File: config.mk
export PLATFORM = asap7
export DESIGN_NAME = uart_tx_arbiter_flat
export DESIGN_NICKNAME = d
export VERILOG_FILES = /design/src/rtl/uart_tx_arbiter_if.sv /design/src/rtl/uart_tx_arbiter.sv /design/src/flat_wrapper.sv
export SDC_FILE = /design/constraint.sdc
export NUM_CORES = 1
export LEC_CHECK = 0
export ABC_AREA = 1
export BUFFER_PORTS_ARGS = -buffer_cell BUFx2_ASAP7_75t_R
export CAP_MARGIN = 10
export CORE_AREA = 1 1 6.8 7
export CORNER = TC
export CTS_CLUSTER_SIZE = 25
export DETAILED_ROUTE_END_ITERATION = 6
export DIE_AREA = 0 0 7.8 8
export GPL_TIMING_DRIVEN = 0
export PLACE_DENSITY_LB_ADDON = 0.25
export SYNTH_ARGS = -nofsm -noshare
export SYNTH_HDL_FRONTEND = slang
export SYNTH_SLANG_ARGS = --single-unit
File: constraint.sdc
# times in ps, capacitances in fF
create_clock -name clk -period 279 [get_ports clk]
set_input_delay 13.95 -clock clk [delete_from_list [all_inputs] [get_ports clk]]
set_output_delay 13.95 -clock clk [all_outputs]
set_load 0.5 [all_outputs]
File: src/rtl/uart_tx_arbiter_if.sv
// Handshake bundle between the byte requesters, the UART TX serializer and uart_tx_arbiter.
// The slave modport is the arbiter's view; master is the surrounding system.
interface uart_tx_arbiter_if #(
  parameter int DATA_W  = 8,
  parameter int NUM_REQ = 2
);
  localparam int GW = $clog2(NUM_REQ);

  logic [NUM_REQ-1:0]        req_valid;
  logic [NUM_REQ*DATA_W-1:0] req_data;
  logic [NUM_REQ-1:0]        req_ready;
  logic                      tx_start;
  logic [DATA_W-1:0]         tx_data;
  logic                      tx_busy;
  logic [GW-1:0]             grant_id;
  logic                      arb_busy;
  logic                      timeout_err;

  modport master (
    output req_valid, req_data, tx_busy,
    input  req_ready, tx_start, tx_data, grant_id, arb_busy, timeout_err
  );

  modport slave (
    input  req_valid, req_data, tx_busy,
    output req_ready, tx_start, tx_data, grant_id, arb_busy, timeout_err
  );
endinterface

File: src/rtl/uart_tx_arbiter.sv
// Shares one UART transmitter among NUM_REQ byte requesters: accept, launch, track tx_busy.
// Define UART_TX_ARB_ROUND_ROBIN_EN for round-robin arbitration; otherwise lowest index wins.
module uart_tx_arbiter #(
  parameter int DATA_W      = 8,
  parameter int NUM_REQ     = 2,
  parameter int ACK_TIMEOUT = 64
) (
  input logic                clk,
  input logic                reset_n,
  uart_tx_arbiter_if.slave   bus
);
  localparam int GW = $clog2(NUM_REQ);
  localparam int CW = $clog2(ACK_TIMEOUT);

  typedef enum logic [1:0] {
    IDLE,
    LAUNCH,
    WAIT_ACK,
    WAIT_DONE
  } state_t;

  state_t        state;
  state_t        state_nxt;
  logic [GW-1:0] winner;
  logic          accept;
  logic          ack_expired;
  logic          timeout_fire;
  logic [CW-1:0] ack_cnt;

`ifdef UART_TX_ARB_ROUND_ROBIN_EN
  logic [GW-1:0] rr_ptr;

  // Descending scan so the smallest offset after the last grant is the final assignment.
  always_comb begin
    int idx;
    winner = '0;
    idx    = 0;
    for (int off = NUM_REQ; off >= 1; off--) begin
      idx = (int'(rr_ptr) + off) % NUM_REQ;
      if (bus.req_valid[idx]) winner = GW'(idx);
    end
  end
`else
  // NOTE: every always_comb output gets a default first; a missed path would infer a latch.
  always_comb begin
    winner = '0;
    for (int i = NUM_REQ - 1; i >= 0; i--) begin
      if (bus.req_valid[i]) winner = GW'(i);
    end
  end
`endif

  // reset_n gates the handshake directly so no byte can be offered while reset is held.
  assign accept      = (state == IDLE) && !bus.tx_busy && (|bus.req_valid) && reset_n;
  assign ack_expired = (ack_cnt == CW'(ACK_TIMEOUT - 1));

  // NOTE: sequential state uses non-blocking assignments so every flop samples pre-edge values.
  always_ff @(posedge clk or negedge reset_n) begin
    if (!reset_n) state <= IDLE;
    else          state <= state_nxt;
  end

  always_comb begin
    state_nxt = state;
    case (state)
      IDLE:      if (accept) state_nxt = LAUNCH;
      LAUNCH:    state_nxt = WAIT_ACK;
      WAIT_ACK: begin
        if (bus.tx_busy)      state_nxt = WAIT_DONE;
        else if (ack_expired) state_nxt = IDLE;
      end
      WAIT_DONE: if (!bus.tx_busy) state_nxt = IDLE;
      default:   state_nxt = IDLE;
    endcase
  end

  always_comb begin
    bus.req_ready = '0;
    if (accept) bus.req_ready[winner] = 1'b1;
    bus.tx_start  = (state == LAUNCH);
    bus.arb_busy  = (state != IDLE);
    // A busy rising in the expiry cycle takes precedence over the timeout.
    timeout_fire  = (state == WAIT_ACK) && !bus.tx_busy && ack_expired;
  end

  always_ff @(posedge clk or negedge reset_n) begin
    if (!reset_n) begin
      bus.tx_data     <= '0;
      bus.grant_id    <= '0;
      bus.timeout_err <= 1'b0;
      ack_cnt         <= '0;
    end else begin
      bus.timeout_err <= timeout_fire;
      if (accept) begin
        bus.tx_data  <= bus.req_data[int'(winner)*DATA_W +: DATA_W];
        bus.grant_id <= winner;
      end
      if (state == LAUNCH)                      ack_cnt <= '0;
      else if (state == WAIT_ACK && !bus.tx_busy) ack_cnt <= ack_cnt + CW'(1);
    end
  end

`ifdef UART_TX_ARB_ROUND_ROBIN_EN
  always_ff @(posedge clk or negedge reset_n) begin
    if (!reset_n)    rr_ptr <= GW'(NUM_REQ - 1);
    else if (accept) rr_ptr <= winner;
  end
`endif

endmodule
File: src/flat_wrapper.sv
// flat-port wrapper written by rule: the top's interface ports become plain ports
module uart_tx_arbiter_flat 
#(
  parameter int DATA_W      = 8,
  parameter int NUM_REQ     = 2,
  parameter int ACK_TIMEOUT = 64
)
  (clk, reset_n, bus_req_valid, bus_req_data, bus_tx_busy, bus_req_ready, bus_tx_start, bus_tx_data, bus_grant_id, bus_arb_busy, bus_timeout_err);
  uart_tx_arbiter_if #(.DATA_W(DATA_W), .NUM_REQ(NUM_REQ)) bus_i ();
  input logic clk;
  input logic reset_n;
  input wire logic [$bits(bus_i.req_valid)-1:0] bus_req_valid;
  input wire logic [$bits(bus_i.req_data)-1:0] bus_req_data;
  input wire logic [$bits(bus_i.tx_busy)-1:0] bus_tx_busy;
  output wire logic [$bits(bus_i.req_ready)-1:0] bus_req_ready;
  output wire logic [$bits(bus_i.tx_start)-1:0] bus_tx_start;
  output wire logic [$bits(bus_i.tx_data)-1:0] bus_tx_data;
  output wire logic [$bits(bus_i.grant_id)-1:0] bus_grant_id;
  output wire logic [$bits(bus_i.arb_busy)-1:0] bus_arb_busy;
  output wire logic [$bits(bus_i.timeout_err)-1:0] bus_timeout_err;
  assign bus_i.req_valid = bus_req_valid;
  assign bus_i.req_data = bus_req_data;
  assign bus_i.tx_busy = bus_tx_busy;
  assign bus_req_ready = bus_i.req_ready;
  assign bus_tx_start = bus_i.tx_start;
  assign bus_tx_data = bus_i.tx_data;
  assign bus_grant_id = bus_i.grant_id;
  assign bus_arb_busy = bus_i.arb_busy;
  assign bus_timeout_err = bus_i.timeout_err;
  uart_tx_arbiter #(.DATA_W(DATA_W), .NUM_REQ(NUM_REQ), .ACK_TIMEOUT(ACK_TIMEOUT)) u_core (.clk(clk), .reset_n(reset_n), .bus(bus_i));
endmodule
* Yosys cells after proc, flatten, opt, wreduce, memory -nomap -nowiden
Cells that the tools add are included.
Storage, ports and cells: bits in registers 18, input port bits 21, output and inout port bits 14
Operators by class: $add $sub $neg 1, $lt $le $gt $ge 2, eq/ne operators 7, shift operators 1, muxes and demuxes 12, reduce and logical (&&, ||, !) cells 12
Operators by type and width (count):
- 16-bit by 5-bit indexed part select with 8-bit output | 1
- 6-bit 2-to-1 mux | 2
- 2-bit 2-to-1 mux | 5
- 2-bit case mux with 4 select lines | 1
- 6-bit by 1-bit adder with 6-bit output (second input constant) | 1
- 6-bit == test (second input constant) | 1
- 1-bit logical AND | 6
- 2-bit == test (second input constant) | 2
- 2-bit nonzero test | 2
- 1-bit 2-to-1 mux | 3
- 3-bit by 2-bit inequality test with 1-bit output (second input constant) | 1
- 3-bit AND reduction | 1
- 2-bit by 1-bit == test with 1-bit output (second input constant) | 1
- 2-bit logical NOT | 1
- 1-bit by 2-bit less-than comparator with 1-bit output (second input constant) | 1
- 2-bit by 1-bit inequality test with 1-bit output (second input constant) | 1
- 2-bit inequality test (second input constant) | 1
- 2-bit OR reduction | 1
- 1-bit demux with 1-bit select | 1
- 1-bit greater-or-equal comparator (second input constant) | 1
- 1-bit logical NOT | 1

* Logic depth before layout (Yosys ltp)
Gate-level depths: netlist of run 1.
depth in word-level cells 7, gate-level depth with buffers 8, mapped depth without buffers 6

* Worst setup path after synthesis of run 1
Ideal clock, no wire load.
path type register -> register, start point reg u_core.state[0], end point reg u_core.ack_cnt[1], arrival 200.3 ps, data required time 260.1 ps, path slack 59.8 ps, cell stages (with the launch flop) 8, path through DFFASRHQNx1 BUFx6f INVx1 NOR2x1 NAND2x1 NAND2x2 INVx2 AO22x2
On the way: longest elaborated chain between the ends 3, elaborated cells on any way between the ends 5
Ends and longest elaborated chain:
- start: declaration | line uart_tx_arbiter.sv:22 | state_t state;
- start signal: assignment | line uart_tx_arbiter.sv:60 | else state <= state_nxt;
- 2-bit == test | line uart_tx_arbiter.sv:99 | else if (state == WAIT_ACK && !bus.tx_busy) ack_cnt <= ack_cnt + CW'(1);
- 1-bit logical AND | line uart_tx_arbiter.sv:99
- 2-bit nonzero test (no source line)
- end signal: assignment | line uart_tx_arbiter.sv:99
- end: declaration | line uart_tx_arbiter.sv:28 | logic [CW-1:0] ack_cnt;
Parallel ways exist; a longest one is shown, timed or not. A chain may end at the register's enable or synchronous reset.

* Worst setup path in the final report of run 1
start point reg u_core.state[1], end point out bus_req_ready[1]
On the way: longest elaborated chain between the ends 5
Ends and longest elaborated chain:
- 2-bit logical NOT | line uart_tx_arbiter.sv:54 | assign accept = (state == IDLE) && !bus.tx_busy && (|bus.req_valid) && reset_n;
- 1-bit logical AND (3 in series) | line uart_tx_arbiter.sv:54
- 2-bit 2-to-1 mux | line uart_tx_arbiter.sv:79 | if (accept) bus.req_ready[winner] = 1'b1;
- end: declaration | line flat_wrapper.sv:15 | output wire logic [$bits(bus_i.req_ready)-1:0] bus_req_ready;
No other way between the ends.

==> impl_metrics.tcl, run 1 <==
set metrics [dict create \
    grtUsagem2 0.119 \
    vias 1286 \
    fin_tns_setup_ps 0 \
    synth_area_sq_um 17.1 \
    worstPathMaxFanout 10 \
    cts_tree "done" \
    finalPower_uw 362 \
    initial_core_util 0.528 \
    final_cell_area_sq_um 22.4 \
    status "complete, no violations" \
    drcViolationCount 0 \
    drt_iter0_drc 44 \
    syn_to_final_growth_pct 30.9 \
    nNetsFinal 213 \
    finalCritPeriodShare 0.913 \
    arrival_ps 241 \
    wl_per_cell_microns 1.32 \
    core_sq_um 32.5 \
    grt_pass1_vias 1334 \
    die_h_microns 8 \
    p_leak_uw 0.0157 \
    rsz0062_at_grt "no" \
    dpl_worst_slack_ps 39.1 \
    setup_viol 0 \
    place.gp.congestion 0.500 \
    ir_drop_uv 9360 \
    busiest_layer "M3" \
    multi_input_area_sq_um 8.41 \
    fin_worst_skew_ps 3.42 \
    clockBufferDepth 2 \
    drive_above_1_share 0.346 \
    cts_inserted_buffers 3 \
    ant_nets 0 \
    worstHoldPathType "input port to flip-flop" \
    ys_types 22 \
    clkTransAtPathRegs_ps 32 \
    hold_viol_final 0 \
    fmax_mhz 3930 \
    slew_headroom 0.760 \
    critical_path_class "flip-flop to output port" \
    period_minus_slack_ps 255 \
    rrSetupSlack_ps 43 \
    drv_cap 0 \
    grt_start_max_net_pins 19 \
    die_x_microns 7.80 \
    grtUsagem4 0.0230 \
    viasPerCell 5.52 \
    die-area_sq_um 62.4 \
    yosys_warnings 1 \
    cts_root_buf "BUFx2" \
    drv_slew 0 \
    wl_microns 307 \
    fin_cells 233 \
    use_m3 0.129 \
    end_kind "output port" \
    synth_area_per_cell_sq_um 0.132 \
    cts_sinks 18 \
    ys_seq_elements 18 \
    grt_pass1_wl_microns 517 \
    setup_ws_ps 24.4 \
    grt_overflow 0 \
    cts-resized-gates 0 \
    syn_inst 130 \
    seqCellArea_sq_um 6.82 \
    critPathLaunchType "flip-flop" \
    ys_seq_area_frac 0.398 \
    pin_count 35 \
    tightestPinTransition_ps 76.8 \
    clock_latency_ps 46 \
    dpl_cell_area_sq_um 21.5 \
    p_per_area_nw_per_um2 16100 \
    rows 21 \
    diodes 0 \
    place_inst 222 \
    io_buffers 33 \
    grt_usage 0.0624 \
    first_pass_iters 2 \
    h-tree-depth 1 \
    cp.required_ps 265 \
    n_fill_cell 178 \
    dp_hpwl_microns 249 \
]
-- sequential cells by signal (all words and copies together), names as in the netlist --
name / cells
u_core.bus.timeout_err: 1
u_core.state: 2
u_core.ack_cnt: 6
u_core.bus.grant_id: 1
u_core.bus.tx_data: 8
-- cells in the mapped netlist, drive strengths merged --
cell type / count / area share
INV: 23 / 0.068
NAND2: 23 / 0.13
DFFASRHQN: 18 / 0.40
AO21: 17 / 0.088
NOR2: 13 / 0.070
AND3: 11 / 0.056
OAI21: 10 / 0.068
BUF: 4 / 0.041
AND2: 3 / 0.020
AOI21: 2 / 0.014
OAI22: 2 / 0.017
AO22: 1 / 0.0085
OA21: 1 / 0.0060
TIEHI: 1 / 0.0026
XOR2: 1 / 0.0094
-- worst max-delay path, cell delays in order (launching register included) --
cell,delay (ps)
DFFASRHQNx1,82
NAND2x2,27
NOR2x2,22
BUFx12f,25
AND2x2,20
BUFx2,18
-- cells in the final DEF (no fill, tap or decap) --
master,n
XOR2x2,1
OAI21x1,10
INVx1,18
AND2x2,2
NAND2x2,5
OA21x2,1
AO21x2,1
NOR2x2,1
AOI21x1,2
BUFx6f,3
INVx2,4
BUFx8,1
NAND2x1,18
BUFx12f,1
AO21x1,16
TIEHIx1,18
BUFx3,1
AND2x6,1
AND3x1,11
BUFx2,42
AO22x2,1
OAI22x1,2
INVx8,1
DFFASRHQNx1,18
NOR2x1,12
-- what timing repair did --
action / CTS / global route
setup buffers: 1 / 0
hold endpoints to repair: 22 / 0
hold buffers: 6 / 0
endpoints found under the setup margin: 1 / 0
-- routing by layer --
| layer | routed length, microns | part of all wire |
|---|---|---|
| M2 | 101 | 0.33 |
| M3 | 151 | 0.49 |
| M4 | 23 | 0.075 |
| M5 | 30 | 0.098 |
| M6 | 0 | 0 |
| M7 | 0 | 0 |
-- cells by family (layout without fill, tap and decap cells) --
family / Yosys count / in the layout / synth area share
XOR/XNOR: 1 / 1 / 0.00935
AO/OA/AOI/OAI: 33 / 33 / 0.201
buffers and inverters: 27 / 71 / 0.109
flip-flops: 18 / 18 / 0.398
AND/OR/NAND/NOR: 50 / 50 / 0.281
other: 1 / 18 / 0.00255
-- final timing paths --
path | startpoint | end | depth (start not counted)
worst max-delay path | u_core.state[1] | bus_req_ready[1] | 5
worst max register to register | u_core.state[0] | u_core.ack_cnt[1] | 7
worst min register to register | u_core.ack_cnt[3] | u_core.ack_cnt[3] | 1
min in group asynchronous | reset_n | u_core.ack_cnt[4] | 3
worst min-delay path | bus_req_data[1] | u_core.bus.tx_data[1] | 4
max in group asynchronous | reset_n | u_core.bus.tx_data[0] | 3
-- per-stage QoR --
stage | hold slack (ps) | util
2_1_floorplan | -7.21 | -
3_3_place_gp | 28.1 | 0.663
3_5_place_dp | 28.2 | 0.663
4_1_cts | 0.0127 | 0.691
5_1_grt | 0.282 | 0.691
6_report | 0.00878 | 0.691
-- layout make-up --
cell class	instances	share of cell area
buffer	4	0.0312
timing repair buffer	40	0.131
tie	18	0.0351
inverter	23	0.0520
multi-input combinational	84	0.375
sequential	18	0.304
tap	42	0.0546
clock buffer	4	0.0175
-- power by group --
part / internal, uW / total (uW) / switching [uW] / leakage [uW]
registers: 107 / 122 / 15.4 / 0.00289
clock network: 23.1 / 47.4 / 24.3 / 0.000443
logic: 86.8 / 192 / 106 / 0.0124
total: 217 / 362 / 145 / 0.0157
No activity file was read; power rests on OpenSTA's default activity.
==> inputs of run 2 (changes only) <==
--- a/config.mk
+++ b/config.mk
@@ -7,13 +7,14 @@
 export LEC_CHECK = 0
 export ABC_AREA = 1
-export BUFFER_PORTS_ARGS = -buffer_cell BUFx2_ASAP7_75t_R
 export CAP_MARGIN = 10
-export CORE_AREA = 1 1 6.8 7
+export CORE_AREA = 1 1 6.5 6.7
 export CORNER = TC
 export CTS_CLUSTER_SIZE = 25
 export DETAILED_ROUTE_END_ITERATION = 6
-export DIE_AREA = 0 0 7.8 8
+export DIE_AREA = 0 0 7.5 7.7
+export DONT_BUFFER_PORTS = 1
 export GPL_TIMING_DRIVEN = 0
 export PLACE_DENSITY_LB_ADDON = 0.25
+export REMOVE_ABC_BUFFERS = 1
 export SYNTH_ARGS = -nofsm -noshare
 export SYNTH_HDL_FRONTEND = slang
==> constraint.sdc (replaced) <==
# times in ps, capacitances in fF
create_clock -name clk -period 279 [get_ports clk]
set_input_delay 13.95 -clock clk [delete_from_list [all_inputs] [get_ports clk]]
set_output_delay 13.95 -clock clk [all_outputs]
set_load 5 [all_outputs]
==> run 2 against run 1 <==
  * Via count is 5.4% lower
  * Largest cell class unchanged
  * Register-to-register slack got worse by 28 ps
  * Global-route usage grew 0.88 points
  * Clock power hardly changed
  * Die area shrank 7.5%
  * Maximum frequency down 3.6%
  * Critical path depth grew 2
  * Final cell count down 8.6%
==> impl_metrics.tcl, run 2 (synthesis results as in run 1) <==
set metrics [dict create \
    first_pass_iters 2 \
    die-area_sq_um 57.8 \
    syn_to_final_growth_pct 20.7 \
    cts-resized-gates 0 \
    wl_microns 317 \
    worstHoldPathType "input port to flip-flop" \
    rows 20 \
    critPathLaunchType "flip-flop" \
    worstPathMaxFanout 5 \
    arrival_ps 293 \
    seqCellArea_sq_um 6.82 \
    fmax_mhz 3790 \
    clockBufferDepth 2 \
    setup_ws_ps 15.0 \
    grt_usage 0.0712 \
    dpl_worst_slack_ps 4.09 \
    final_cell_area_sq_um 20.7 \
    largest_register "u_core.bus.tx_data" \
    io_buffers 0 \
    critical_path_class "flip-flop to flip-flop" \
    clkTransAtPathRegs_ps 32 \
    end_kind "flip-flop" \
    finalCritPeriodShare 0.946 \
    die_x_microns 7.50 \
    p_per_area_nw_per_um2 18300 \
    grt_start_max_net_pins 19 \
    slew_headroom 0.676 \
    grt_overflow 0 \
    drv_slew 0 \
    period_minus_slack_ps 264 \
    dp_hpwl_microns 226 \
    place.gp.congestion 0.537 \
    top_regs "u_core.bus.tx_data (8), u_core.ack_cnt (6), u_core.state (2)" \
    core_sq_um 29.5 \
    setup_viol 0 \
    grt_pass1_vias 1188 \
    vias 1217 \
    tightestPinTransition_ps 104 \
    final_cell_mix "BUFx2 (25), NAND2x1 (19), INVx1 (18), DFFASRHQNx1 (18), TIEHIx1 (18)" \
    drv_cap 0 \
    hold_viol_final 0 \
    drcViolationCount 0 \
    fin_worst_skew_ps 3.64 \
    wl_per_cell_microns 1.49 \
    h-tree-depth 1 \
    diodes 0 \
    fin_tns_setup_ps 0 \
    cp.required_ps 308 \
    viasPerCell 5.71 \
    p_leak_uw 0.0133 \
    ir_drop_uv 8020 \
    drt_iter0_drc 46 \
    grt_pass1_wl_microns 531 \
    initial_core_util 0.582 \
    drive_above_1_share 0.272 \
    die_h_microns 7.70 \
    status "complete, no violations" \
    ant_nets 0 \
    nNetsFinal 195 \
    multi_input_area_sq_um 8.50 \
    pin_count 35 \
    cts_sinks 18 \
    rsz0062_at_grt "no" \
    clock_latency_ps 46 \
    dpl_cell_area_sq_um 18.4 \
    largest_reg_flops 8 \
    cts_root_buf "BUFx2" \
    cts_tree "done" \
    final_common_cell "BUFx2" \
    n_fill_cell 151 \
    cts_inserted_buffers 3 \
]
run 2: changes by cell type in the layout (fill, tap and decap cells not counted), sizes merged:
cell,change
NAND2,+1
BUF,-19
run 2: worst paths after layout:
kind	from	to	slack [ps]	depth (start not counted)
max in group asynchronous	reset_n	u_core.bus.tx_data[6]	253	3
min in group asynchronous	reset_n	u_core.state[0]	4	3
hold reg to reg	u_core.ack_cnt[3]	u_core.ack_cnt[3]	61	1
setup / recovery	u_core.state[0]	u_core.ack_cnt[0]	15	7
setup reg to reg	u_core.state[0]	u_core.ack_cnt[0]	15	7
hold / removal	bus_req_valid[0]	u_core.state[1]	1	5
run 2: repair_timing:
action | 4_1_cts | 5_1_grt
setup endpoints to repair | 2 | 0
setup buffers | 3 | 0
hold buffers | 21 | 1
endpoints found under the hold margin | 30 | 1
run 2: critical path: stages, from the launching register on:
cell	delay, ps
DFFASRHQNx1	76
BUFx3	33
INVx1	16
NOR2x1	18
NAND2x1	41
NAND2x2	25
INVx2	15
AO21x1	21
run 2: layer usage:
metal / up-vias / wire length, microns / track usage
M4: 19 / 37 / 0.0332
M7: - / 0 / 0
M5: 0 / 12 / 0.0244
M3: 73 / 171 / 0.168
M1: 477 / - / -
M2: 648 / 95 / 0.119
M6: 0 / 0 / 0
run 2: layout make-up:
class / count / share of cell area
Sequential cell: 18 / 0.330
Multi-Input combinational cell: 85 / 0.411
Tie cell: 18 / 0.0380
Clock buffer: 4 / 0.0190
Inverter: 23 / 0.0563
Tap cell: 40 / 0.0563
Timing Repair Buffer: 25 / 0.0901
run 2: power breakdown:
part           internal, uW  switching, uW  leakage (uW)
registers               107           17.4       0.00289
logic                  64.2            142       0.00996
clock network          23.1           24.2      0.000443
total                   194            184        0.0133
run 2: metrics by stage:
step	utilization	power [uW]	cells	hold WS (ps)
final	0.703	378	213	0.987
after floorplan	-	302	143	-7.21
after detailed placement	0.623	317	183	-6.94
after global placement	0.623	314	183	-6.89
after CTS	0.700	379	212	0.141
after global routing	0.703	391	213	0.642
